This design was run with a modified .lib file in place of the original IHP SG13G2 PDK's. Gate delays, capacitances and power were changed (see the excerpt below), so these are not the results of the original IHP SG13G2. The PDK's .lef, .gds and wire RC files are unchanged.

==> src/rtl/hnoc_pkg.sv <==
// Shared packet layout, LFSR constants and saturating helpers for the HNoC PE endpoints.
// Combinational helpers only; no timing or flow-control behaviour lives here.
package hnoc_pkg;

    localparam int PKT_W     = 32;
    localparam int DEST_MSB  = 31;
    localparam int DEST_LSB  = 24;
    localparam int PAYLOAD_W = 24;

    localparam logic [15:0] LFSR_POLY         = 16'hB400;
    localparam logic [15:0] LFSR_DEFAULT_SEED = 16'hACE1;

    // Right-shifting Galois form of x^16+x^14+x^13+x^11+1.
    function automatic logic [15:0] lfsr_step(input logic [15:0] s);
        return s[0] ? ((s >> 1) ^ LFSR_POLY) : (s >> 1);
    endfunction

    function automatic logic [15:0] sat_inc16(input logic [15:0] v);
        return (&v) ? v : v + 16'd1;
    endfunction

    function automatic logic [31:0] sat_inc32(input logic [31:0] v);
        return (&v) ? v : v + 32'd1;
    endfunction

endpackage

==> src/rtl/hnoc_lfsr16.sv <==
// 16-bit Galois LFSR used to throttle the PE receive ready.
// State updates one edge after load/advance; no backpressure, free-running when advance is high.
// A zero seed would lock up the register, so it is replaced by the default seed.
module hnoc_lfsr16
    import hnoc_pkg::*;
(
    input  logic        clk,
    input  logic        load,
    input  logic [15:0] seed,
    input  logic        advance,
    output logic [15:0] state
);

    always_ff @(posedge clk) begin
        if (load) begin
            state <= (seed == 16'd0) ? LFSR_DEFAULT_SEED : seed;
        end else if (advance) begin
            state <= lfsr_step(state);
        end
    end

endmodule

==> config.mk <==
export PLATFORM = ihp-sg13g2
export DESIGN_NAME = hnoc_lfsr16
export DESIGN_NICKNAME = d
export VERILOG_FILES = /design/src/rtl/hnoc_pkg.sv /design/src/rtl/hnoc_lfsr16.sv
export SDC_FILE = /design/constraint.sdc
export NUM_CORES = 1
export LEC_CHECK = 0
export BUFFER_PORTS_ARGS = -buffer_cell sg13g2_buf_2
export CAP_MARGIN = 20
export CORE_AREA = 17 17 80 83
export CTS_CLUSTER_SIZE = 5
export DETAILED_ROUTE_END_ITERATION = 7
export DIE_AREA = 0 0 97 100
export LIB_FILES = /design/modified/sg13g2_stdcell_typ_1p20V_25C.lib
export PLACE_DENSITY = 0.77
export SYNTH_ARGS = -nofsm -noshare
export SYNTH_HDL_FRONTEND = slang
export SYNTH_SLANG_ARGS = --single-unit
==> constraint.sdc <==
create_clock -name clk -period 1 [get_ports clk]
set_input_delay 0.2 -clock clk [delete_from_list [all_inputs] [get_ports clk]]
set_output_delay 0.2 -clock clk [all_outputs]
set_load 0.05 [all_outputs]
==> ihp-sg13g2_excerpts/config.mk <==
# Excerpt of ihp-sg13g2/config.mk
# A value set with ?= is a default, which the design's own settings replace.
export DONT_USE_CELLS += \
sg13g2_lgcp_1 \
sg13g2_sighold \
sg13g2_slgcp_1 \
sg13g2_dfrbp_2
export IO_PLACER_V ?= Metal2
export IO_PLACER_H ?= Metal3
export CORE_MARGIN ?= 17.5
export PLACE_DENSITY ?= 0.65
export MIN_ROUTING_LAYER    ?= Metal2
export MAX_ROUTING_LAYER    ?= Metal5
==> ihp-sg13g2_excerpts/tech.lef <==
# Excerpt of ihp-sg13g2/lef/sg13g2_tech.lef
LAYER Metal2
  TYPE ROUTING ;
  DIRECTION VERTICAL ;
  PITCH 0.48 ;
  WIDTH 0.20 ;
END Metal2
LAYER Metal3
  TYPE ROUTING ;
  DIRECTION HORIZONTAL ;
  PITCH 0.42 ;
  WIDTH 0.20 ;
END Metal3
LAYER Metal4
  TYPE ROUTING ;
  DIRECTION VERTICAL ;
  PITCH 0.48 ;
  WIDTH 0.20 ;
END Metal4
LAYER Metal5
  TYPE ROUTING ;
  DIRECTION HORIZONTAL ;
  PITCH 0.42 ;
  WIDTH 0.20 ;
END Metal5
# Excerpt of ihp-sg13g2/lef/sg13g2_stdcell.lef
SITE CoreSite
  CLASS CORE ;
  SIZE 0.48 BY 3.78 ;
END CoreSite
==> ihp-sg13g2_excerpts/setRC.tcl <==
# Excerpt of ihp-sg13g2/setRC.tcl
# kohm/um and pF/um, for estimates until the routed wires are extracted.
set_layer_rc -layer Metal2 -resistance 2.53519E-03 -capacitance 1.69121E-04
set_layer_rc -layer Metal3 -resistance 1.54329E-03 -capacitance 1.82832E-04
set_layer_rc -layer Metal4 -resistance 6.31424E-04 -capacitance 1.66454E-04
set_layer_rc -layer Metal5 -resistance 6.84051E-04 -capacitance 8.57431E-05
set_wire_rc -signal -resistance 2.07259E-03 -capacitance 1.73072E-04
set_wire_rc -clock -resistance 2.48603E-03 -capacitance 1.44812E-04
==> ihp-sg13g2_excerpts/modified/cells.lib <==
/* modified .lib (not the original values) */
/* Excerpt of the modified library that the flow read. Cells: for some kinds of gate, the type with
   the most total area after synthesis. Some cells of the worst setup path after synthesis are
   included. Some of that path's arcs have their delay table, with only the index points near the
   path's slews and loads. Where several tables fit an arc's edges, the slowest sets its delay;
   tables that set no delay on this path are left out. The other tables are samples, cut to their
   first index points. Other cells, attributes and tables are omitted. */
/* /design/modified/sg13g2_stdcell_typ_1p20V_25C.lib (modified) */
library (sg13g2_stdcell_typ_1p20V_25C) {
  delay_model : table_lookup;
  capacitive_load_unit (1,pf);
  leakage_power_unit : "1pW";
  time_unit : "1ns";
  voltage_unit : "1V";
  nom_voltage : 1.2;
  power_lut_template (POWER_7x7ds1) {
    variable_1 : input_transition_time;
    variable_2 : total_output_net_capacitance;
  }
  lu_table_template (TIMING_DELAY_7x7ds1) {
    variable_1 : input_net_transition;
    variable_2 : total_output_net_capacitance;
  }
  power_lut_template (passive_POWER_7x1ds1) {
    variable_1 : input_transition_time;
  }
  cell (sg13g2_a21oi_1) {
    area : 9.072;
    cell_leakage_power : 165.992;
    pin (Y) {
      direction : "output";
      function : "!((A1*A2)+B1)";
      max_capacitance : 0.3;
      timing () {
        related_pin : "A2";
        timing_sense : negative_unate;
        timing_type : combinational;
        cell_fall (TIMING_DELAY_7x7ds1) {
          index_1 ("0.0186, 0.0966, 0.174");
          index_2 ("0.001, 0.0234");
          values ( \
            "0.04635, 0.146538", \
            "0.0768767, 0.186118", \
            "0.0969433, 0.220398" \
          );
        }
      }
      internal_power () {
        related_pin : "B1";
        rise_power (POWER_7x7ds1) {
          index_1 ("0.0186, 0.0966");
          index_2 ("0.001, 0.0234");
          values ( \
            "0.00268983, 0.00322651", \
            "0.00261853, 0.00292801" \
          );
        }
      }
    }
    pin (A1) {
      direction : "input";
      capacitance : 0.00289336;
    }
    pin (A2) {
      direction : "input";
      capacitance : 0.00292751;
    }
    pin (B1) {
      direction : "input";
      capacitance : 0.00276316;
    }
  }
  cell (sg13g2_buf_1) {
    area : 7.2576;
    pin (X) {
      direction : "output";
      function : "A";
      max_capacitance : 0.3;
      timing () {
        related_pin : "A";
        timing_sense : positive_unate;
        timing_type : combinational;
        cell_rise (TIMING_DELAY_7x7ds1) {
          index_1 ("0.174, 0.3294");
          index_2 ("0.001, 0.0234, 0.039");
          values ( \
            "0.110015, 0.181026, 0.227204", \
            "0.140882, 0.214866, 0.260957" \
          );
        }
      }
    }
    pin (A) {
      direction : "input";
      capacitance : 0.00210495;
    }
  }
  cell (sg13g2_buf_2) {
    area : 9.072;
    cell_leakage_power : 255.978;
    pin (X) {
      direction : "output";
      function : "A";
      max_capacitance : 0.6;
    }
    pin (A) {
      direction : "input";
      capacitance : 0.00243591;
    }
  }
  cell (sg13g2_dfrbpq_1) {
    area : 48.9888;
    cell_leakage_power : 735.143;
    pin (Q) {
      direction : "output";
      function : "IQ";
      max_capacitance : 0.3;
      timing () {
        related_pin : "CLK";
        timing_sense : non_unate;
        timing_type : rising_edge;
        cell_rise (TIMING_DELAY_7x7ds1) {
          index_1 ("0.0186, 0.0966");
          index_2 ("0.0234, 0.039, 0.0648");
          values ( \
            "0.221556, 0.264872, 0.336742", \
            "0.259702, 0.303134, 0.374646" \
          );
        }
      }
    }
    pin (CLK) {
      direction : "input";
      capacitance : 0.00354519;
      internal_power () {
        rise_power (passive_POWER_7x1ds1) {
          index_1 ("0.0186, 0.0966");
          values ( \
            "0.0131457, 0.012686" \
          );
        }
      }
    }
    pin (D) {
      direction : "input";
      capacitance : 0.00181711;
    }
    pin (RESET_B) {
      direction : "input";
      capacitance : 0.00651092;
    }
    ff (IQ,IQN) {
      clear : "RESET_B'";
      clocked_on : "CLK";
      next_state : "D";
    }
  }
  cell (sg13g2_inv_1) {
    area : 5.4432;
    cell_leakage_power : 108.366;
    pin (Y) {
      direction : "output";
      function : "!(A)";
      max_capacitance : 0.3;
      timing () {
        related_pin : "A";
        timing_sense : negative_unate;
        timing_type : combinational;
        cell_rise (TIMING_DELAY_7x7ds1) {
          index_1 ("0.0186, 0.0966, 0.174");
          index_2 ("0.001, 0.0234, 0.039");
          values ( \
            "0.0232381, 0.0959335, 0.144795", \
            "0.0450117, 0.143938, 0.194746", \
            "0.055889, 0.181964, 0.238698" \
          );
        }
      }
    }
    pin (A) {
      direction : "input";
      capacitance : 0.00338359;
    }
  }
  cell (sg13g2_mux2_1) {
    area : 18.144;
    cell_leakage_power : 371.972;
    pin (X) {
      direction : "output";
      function : "(!S*A0)+(S*A1)";
      max_capacitance : 0.3;
      timing () {
        related_pin : "A1";
        timing_sense : positive_unate;
        timing_type : combinational;
        cell_fall (TIMING_DELAY_7x7ds1) {
          index_1 ("0.0186, 0.0966");
          index_2 ("0.001, 0.0234");
          values ( \
            "0.115422, 0.204404", \
            "0.153123, 0.24328" \
          );
        }
      }
    }
    pin (A0) {
      direction : "input";
      capacitance : 0.00364252;
    }
    pin (A1) {
      direction : "input";
      capacitance : 0.00377884;
    }
    pin (S) {
      direction : "input";
      capacitance : 0.00661591;
    }
  }
  cell (sg13g2_nand2b_1) {
    area : 9.072;
    cell_leakage_power : 191.641;
    pin (Y) {
      direction : "output";
      function : "!(!A_N*B)";
      max_capacitance : 0.3;
      timing () {
        related_pin : "A_N";
        timing_sense : positive_unate;
        timing_type : combinational;
        cell_rise (TIMING_DELAY_7x7ds1) {
          index_1 ("0.0186, 0.0966, 0.174");
          index_2 ("0.001, 0.0234, 0.039");
          values ( \
            "0.0760513, 0.171642, 0.235183", \
            "0.124744, 0.221168, 0.284982", \
            "0.155453, 0.25276, 0.316473" \
          );
        }
      }
    }
    pin (A_N) {
      direction : "input";
      capacitance : 0.00199554;
    }
    pin (B) {
      direction : "input";
      capacitance : 0.00269258;
    }
  }
  cell (sg13g2_nor4_2) {
    area : 21.7728;
    cell_leakage_power : 303.293;
    pin (Y) {
      direction : "output";
      function : "!(A+B+C+D)";
      max_capacitance : 0.6;
      timing () {
        related_pin : "A";
        timing_sense : negative_unate;
        timing_type : combinational;
        cell_rise (TIMING_DELAY_7x7ds1) {
          index_1 ("0.0186, 0.0966, 0.174");
          index_2 ("0.001, 0.0468");
          values ( \
            "0.104532, 0.362947", \
            "0.12846, 0.387393", \
            "0.144115, 0.405755" \
          );
        }
      }
    }
    pin (A) {
      direction : "input";
      capacitance : 0.00656512;
    }
    pin (B) {
      direction : "input";
      capacitance : 0.00651756;
    }
    pin (C) {
      direction : "input";
      capacitance : 0.00646615;
    }
    pin (D) {
      direction : "input";
      capacitance : 0.00630873;
    }
  }
  cell (sg13g2_o21ai_1) {
    area : 9.072;
    cell_leakage_power : 173.497;
    pin (Y) {
      direction : "output";
      function : "!((A1+A2)*B1)";
      max_capacitance : 0.3;
      timing () {
        related_pin : "A1";
        timing_sense : negative_unate;
        timing_type : combinational;
        cell_rise (TIMING_DELAY_7x7ds1) {
          index_1 ("0.0186, 0.0966");
          index_2 ("0.001, 0.0234");
          values ( \
            "0.0909044, 0.304133", \
            "0.129674, 0.348204" \
          );
        }
      }
      internal_power () {
        related_pin : "B1";
        rise_power (POWER_7x7ds1) {
          index_1 ("0.0186, 0.0966, 0.174");
          index_2 ("0.001, 0.0234, 0.039");
          values ( \
            "0.00144996, 0.00188966, 0.00188313", \
            "0.00131865, 0.00168758, 0.00172094", \
            "0.0014456, 0.00156373, 0.00168047" \
          );
        }
      }
    }
    pin (A1) {
      direction : "input";
      capacitance : 0.00364127;
    }
    pin (A2) {
      direction : "input";
      capacitance : 0.00360785;
    }
    pin (B1) {
      direction : "input";
      capacitance : 0.0034664;
    }
  }
  cell (sg13g2_tiehi) {
    area : 7.2576;
    cell_leakage_power : 152.714;
    pin (L_HI) {
      direction : "output";
      function : "1";
    }
  }
  cell (sg13g2_xnor2_1) {
    area : 14.5152;
    pin (Y) {
      direction : "output";
      function : "!(A^B)";
      max_capacitance : 0.3;
      timing () {
        related_pin : "A";
        timing_sense : positive_unate;
        timing_type : combinational;
        when : "B";
        cell_rise (TIMING_DELAY_7x7ds1) {
          index_1 ("0.0966, 0.174");
          index_2 ("0.001, 0.0234");
          values ( \
            "0.0841671, 0.140027", \
            "0.101335, 0.158095" \
          );
        }
      }
    }
    pin (A) {
      direction : "input";
      capacitance : 0.00680237;
    }
    pin (B) {
      direction : "input";
      capacitance : 0.00615686;
    }
  }
  cell (sg13g2_xor2_1) {
    area : 14.5152;
    cell_leakage_power : 449.105;
    pin (X) {
      direction : "output";
      function : "(A^B)";
      max_capacitance : 0.3;
    }
    pin (A) {
      direction : "input";
      capacitance : 0.00695178;
    }
    pin (B) {
      direction : "input";
      capacitance : 0.00621409;
    }
  }
}
(results with the modified .lib)
; Yosys cells after proc, flatten, opt, wreduce, memory -nomap -nowiden
; Index checks and enable logic that the tools add are counted.
[word_totals]
reg_bits = 16
in_bits = 19
out_inout_bits = 16
word_cells = 8
[op_classes]
mux = 4
n_bitwise = 1
reduce_logical = 2
[op_table]
columns = op, count
row1 = $mux W16, 4
row2 = $logic_not A16 Y1, 1
row3 = $not A3 Y4, 1
row4 = $reduce_bool A2 Y1, 1

; Depth between registers and ports, before layout
[depth]
ltp_word = 4
depth_mapped = 5
ltp_nobuf = 3

; Least setup slack after synthesis
; OpenSTA, ideal clock, no wires.
[synth_path]
path_kind = register to register
from = register state[0]
to = register state[12]
setup_time_ns = 0.125
arrival_time_ns = 0.806
required_ns = 0.875
path_slack_ns = 0.069
stages_incl_launch_ff = 5
path_buffers = 1
synth_period_minus_slack_ns = 0.931
path_cell_list = dfrbpq_1 buf_1 xnor2_1 a21oi_1 mux2_1
[synth_via]
elab_chain_cells = 3
[synth_lines]
columns = item, line
row1 = start: declaration, hnoc_lfsr16.sv:11  ; output logic [15:0] state
row2 = start signal: assignment, hnoc_lfsr16.sv:16  ; state <= (seed == 16'd0) ? LFSR_DEFAULT_SEED : seed;
row3 = start signal: assignment, hnoc_lfsr16.sv:18  ; state <= lfsr_step(state);
row4 = $mux W16, hnoc_pkg.sv:15  ; return s[0] ? ((s >> 1) ^ LFSR_POLY) : (s >> 1);
row5 = $mux W16, hnoc_lfsr16.sv:17  ; end else if (advance) begin
row6 = $mux W16, hnoc_lfsr16.sv:15  ; if (load) begin
; Every way passes these cells. The select of a mux whose other input is x is not followed.
; A chain may end at the register's enable or synchronous reset.

; Worst setup path in the final report
[layout_path]
from = register state[0]
to = output state[0]
; No word-level cell between the ends.

; Cells and area after synthesis, for the excerpt's cell types
[synth_cells_by_type]
columns = cell_type, count, area_um2
row1 = dfrbpq_1, 16, 783.8
row2 = o21ai_1, 13, 117.9
row3 = a21oi_1, 10, 90.7
row4 = nor4_2, 4, 87.1
row5 = nand2b_1, 6, 54.4
row6 = buf_2, 5, 45.4
row7 = xor2_1, 2, 29.0
row8 = mux2_1, 1, 18.1
row9 = buf_1, 2, 14.5
row10 = xnor2_1, 1, 14.5
row11 = tiehi, 1, 7.3
row12 = inv_1, 1, 5.4
row13 = types not in the excerpt (6), 35, 310.0
row14 = all cells, 97, 1578.2

; Slew, load and delay along the worst setup path after synthesis
; OpenSTA, ideal clock, no wires.
[synth_launch]
path_kind = register to register
launch_clk_at_ns = 0.0000
[synth_arcs]
columns = cell_type, pins, edge_in_out, input_transition_ns, fanout, output_load_pF, cell_delay_ns, out_arrival_ns
row1 = dfrbpq_1, CLK to Q, rise to rise, 0.0000, 2, 0.0521, 0.2924, 0.2924
row2 = buf_1, A to X, rise to rise, 0.2182, 5, 0.0267, 0.2004, 0.4927
row3 = xnor2_1, A to Y, rise to rise, 0.1253, 1, 0.0030, 0.0955, 0.5882
row4 = a21oi_1, A2 to Y, rise to fall, 0.0744, 1, 0.0037, 0.0812, 0.6693
row5 = mux2_1, A1 to X, fall to fall, 0.0556, 1, 0.0018, 0.1366, 0.8060
[synth_capture]
arrival_time_ns = 0.8060
required_ns = 0.8754
path_slack_ns = 0.0694

(results with the modified .lib)
==> results.sh <==
export IMPL_drv_fanout=0
export IMPL_p_per_area_mw_per_mm2=829
export IMPL_yosys_warnings=1
export IMPL_grt_pass1_wl_um=5100
export IMPL_drv_cap=0
export IMPL_finalCritPeriodShare_pct=87.9
export IMPL_cp_required_ns=0.80
export IMPL_ys_seq_elements=16
export IMPL_path_clk_slew_ns=0.06
export IMPL_yosysTopAreaCellShare_pct=49.7
export IMPL_rrSetupSlack_ns=0.24
export IMPL_core_area_sq_mm=0.00377
export IMPL_drc_errors=0
export IMPL_hp_class="in -> reg"
export IMPL_ys_types=18
export IMPL_holdWs_ns=0.224
export IMPL_crit_chain="buf_2"
export IMPL_clk_path_buf_depth=2
export IMPL_final_setup_tns_ns=0
export IMPL_top_regs="state: 16 flops"
export IMPL_placed_area_sq_mm=0.00201
export IMPL_clockRootBuffer="buf_2"
export IMPL_taps=0
export IMPL_max_freq_ghz=1.14
export IMPL_syn_area_per_cell_sq_um=16.3
export IMPL_cp_top_family="flip-flops"
export IMPL_postCtsSetupRepairBufs=0
export IMPL_cts_sinks=16
export IMPL_numCtsBuffers=5
export IMPL_via_per_inst=5.21
export IMPL_synth_area_leaders="dfrbpq_1 (50%), o21ai_1 (7.5%), a21oi_1 (5.7%), nor4_2 (5.5%), a22oi_1 (5.5%)"
export IMPL_drt_first_pass_iters=4
export IMPL_vias=807
export IMPL_timing_slew_headroom_pct=93.2
export IMPL_largest_register_ffs=16
export IMPL_insertion_delay_ns=0.19
export IMPL_diodes=0
export IMPL_path_buf_inv=1
export IMPL_finalHoldViolations=0
export IMPL_antenna_left=0
export IMPL_wl_um=3240
export IMPL_maxSlewViolCount=0
export IMPL_worstSetupStartpointType="flop"
export IMPL_antenna_found_initial=0
export IMPL_yosysSeqAreaShare_pct=49.7
export IMPL_min_period_ns=0.879
export IMPL_critical_path_max_stage_delay_ns=0.29
export IMPL_worst_pin_slew_ns=0.170
export IMPL_rsz0062_at_grt="false"
export IMPL_port_buffers=34
export IMPL_cp_data_arrival_time_ns=0.68
export IMPL_clock_skew_ns=0.00511
export IMPL_cts_hold_buf=0
export IMPL_cts_tree="done"
export IMPL_layout_drive_gt1_share_pct=28.4
export IMPL_grt_usage_pct=5.11
export IMPL_top_register="state"
export IMPL_p_leak_nw=276
export IMPL_setup_viol=0
export IMPL_cpMaxStageDelayCell="dfrbpq_1"
export IMPL_synth_area_sq_mm=0.00158
export IMPL_cp_max_fo=6
export IMPL_nNetsFinal=176
export IMPL_status="complete, no violations"
export IMPL_die_area_sq_mm=0.00970
export IMPL_layout_common_cells="buf_2 (40), dfrbpq_1 (16), tiehi (16), o21ai_1 (13), buf_1 (11)"
export IMPL_die_h_um=100
export IMPL_ir_drop_uv=10400
export IMPL_end_kind="primary output"
export IMPL_grt_start_max_net_pins=9
export IMPL_synthFlopType="dfrbpq_1"
export IMPL_design_area_sq_mm=0.00206
export IMPL_gp_congestion=0.513
export IMPL_area_growth_synth_to_final_pct=30.2
export IMPL_crit_type="reg -> out"
export IMPL_final_common_cell="buf_2"
export IMPL_overflow=0
export IMPL_die_width_um=97
export IMPL_wire_per_inst_um=20.9
export IMPL_dpl_hpwl_um=2720
export IMPL_placementRows=16
export IMPL_synth_top_area_cell="dfrbpq_1"
export IMPL_ios=35
export IMPL_start_util_pct=41.8
export IMPL_cts_resized=0
export IMPL_cts_max_level=2
export IMPL_grt_pass1_vias=829
export IMPL_syn_inst=97
export IMPL_first_iter_violations=59
-- metal layers --
layer / track usage (%) / vias up / wire [um]
Metal5: 0 / - / 0
Metal1: - / 447 / -
Metal4: 0 / 0 / 59
Metal2: 14.1 / 346 / 1870
Metal3: 7.41 / 14 / 1310
-- layout make-up --
| cell class | instances | area [sq um] |
|---|---|---|
| Clock buffer | 5 | 45.4 |
| Fill cell | 221 | 1720 |
| Inverter | 1 | 5.44 |
| Multi-Input combinational cell | 71 | 708 |
| Sequential cell | 16 | 784 |
| Tie cell | 16 | 116 |
| Timing Repair Buffer | 46 | 397 |
-- worst min-delay path: stages --
cell	delay (ns)
buf_2	0.07
nor2_1	0.05
a22oi_1	0.06
-- Yosys cell counts (2+ instances only) --
library cell and instances:
dfrbpq_1 16, o21ai_1 13, a21oi_1 10, nor2_1 9, nor2b_1 9, a22oi_1 8
nand2_1 7, nand2b_1 6, buf_2 5, nor4_2 4, buf_1 2, xor2_1 2
-- power breakdown --
part | internal, mW | switching, mW
Combinational | 0.117 | 0.206
Sequential | 1.09 | 0.0335
Clock | 0.102 | 0.154
-- cell families (layout without fill, tap and decap cells) --
group	after synthesis	after routing	synth area share (%)
and+or+nand+nor	36	36	22.2
xor gates and xnor gates	3	3	2.76
muxes	1	1	1.15
other	1	16	0.460
AOI/OAI and AO/OA	31	31	18.7
buffers and inverters	9	52	5.06
DFF	16	16	49.7
-- path summary, 6_finish.rpt --
kind,start,endpoint,cells after the start
setup reg to reg,state[0]$_DFFE_PP_,state[15]$_DFFE_PP_,3
hold reg to reg,state[2]$_DFFE_PP_,state[1]$_DFFE_PP_,2
hold / removal,seed[11],state[11]$_DFFE_PP_,3
setup / recovery,state[0]$_DFFE_PP_,state[0],1
-- through the flow --
step / util [%] / cells / power [mW] / setup slack (ns)
final: 54.5 / 155 / 1.70 / 0.121
after global routing: 54.5 / 155 / 1.77 / 0.0660
after CTS: 54.5 / 155 / 1.71 / 0.110
after detailed placement: 53.3 / 150 / 1.46 / -0.0160
after global placement: 53.3 / 150 / 1.46 / -0.00310
after floorplan: - / 112 / 1.35 / 0.0695
No activity file was read; power rests on OpenSTA's default activity.
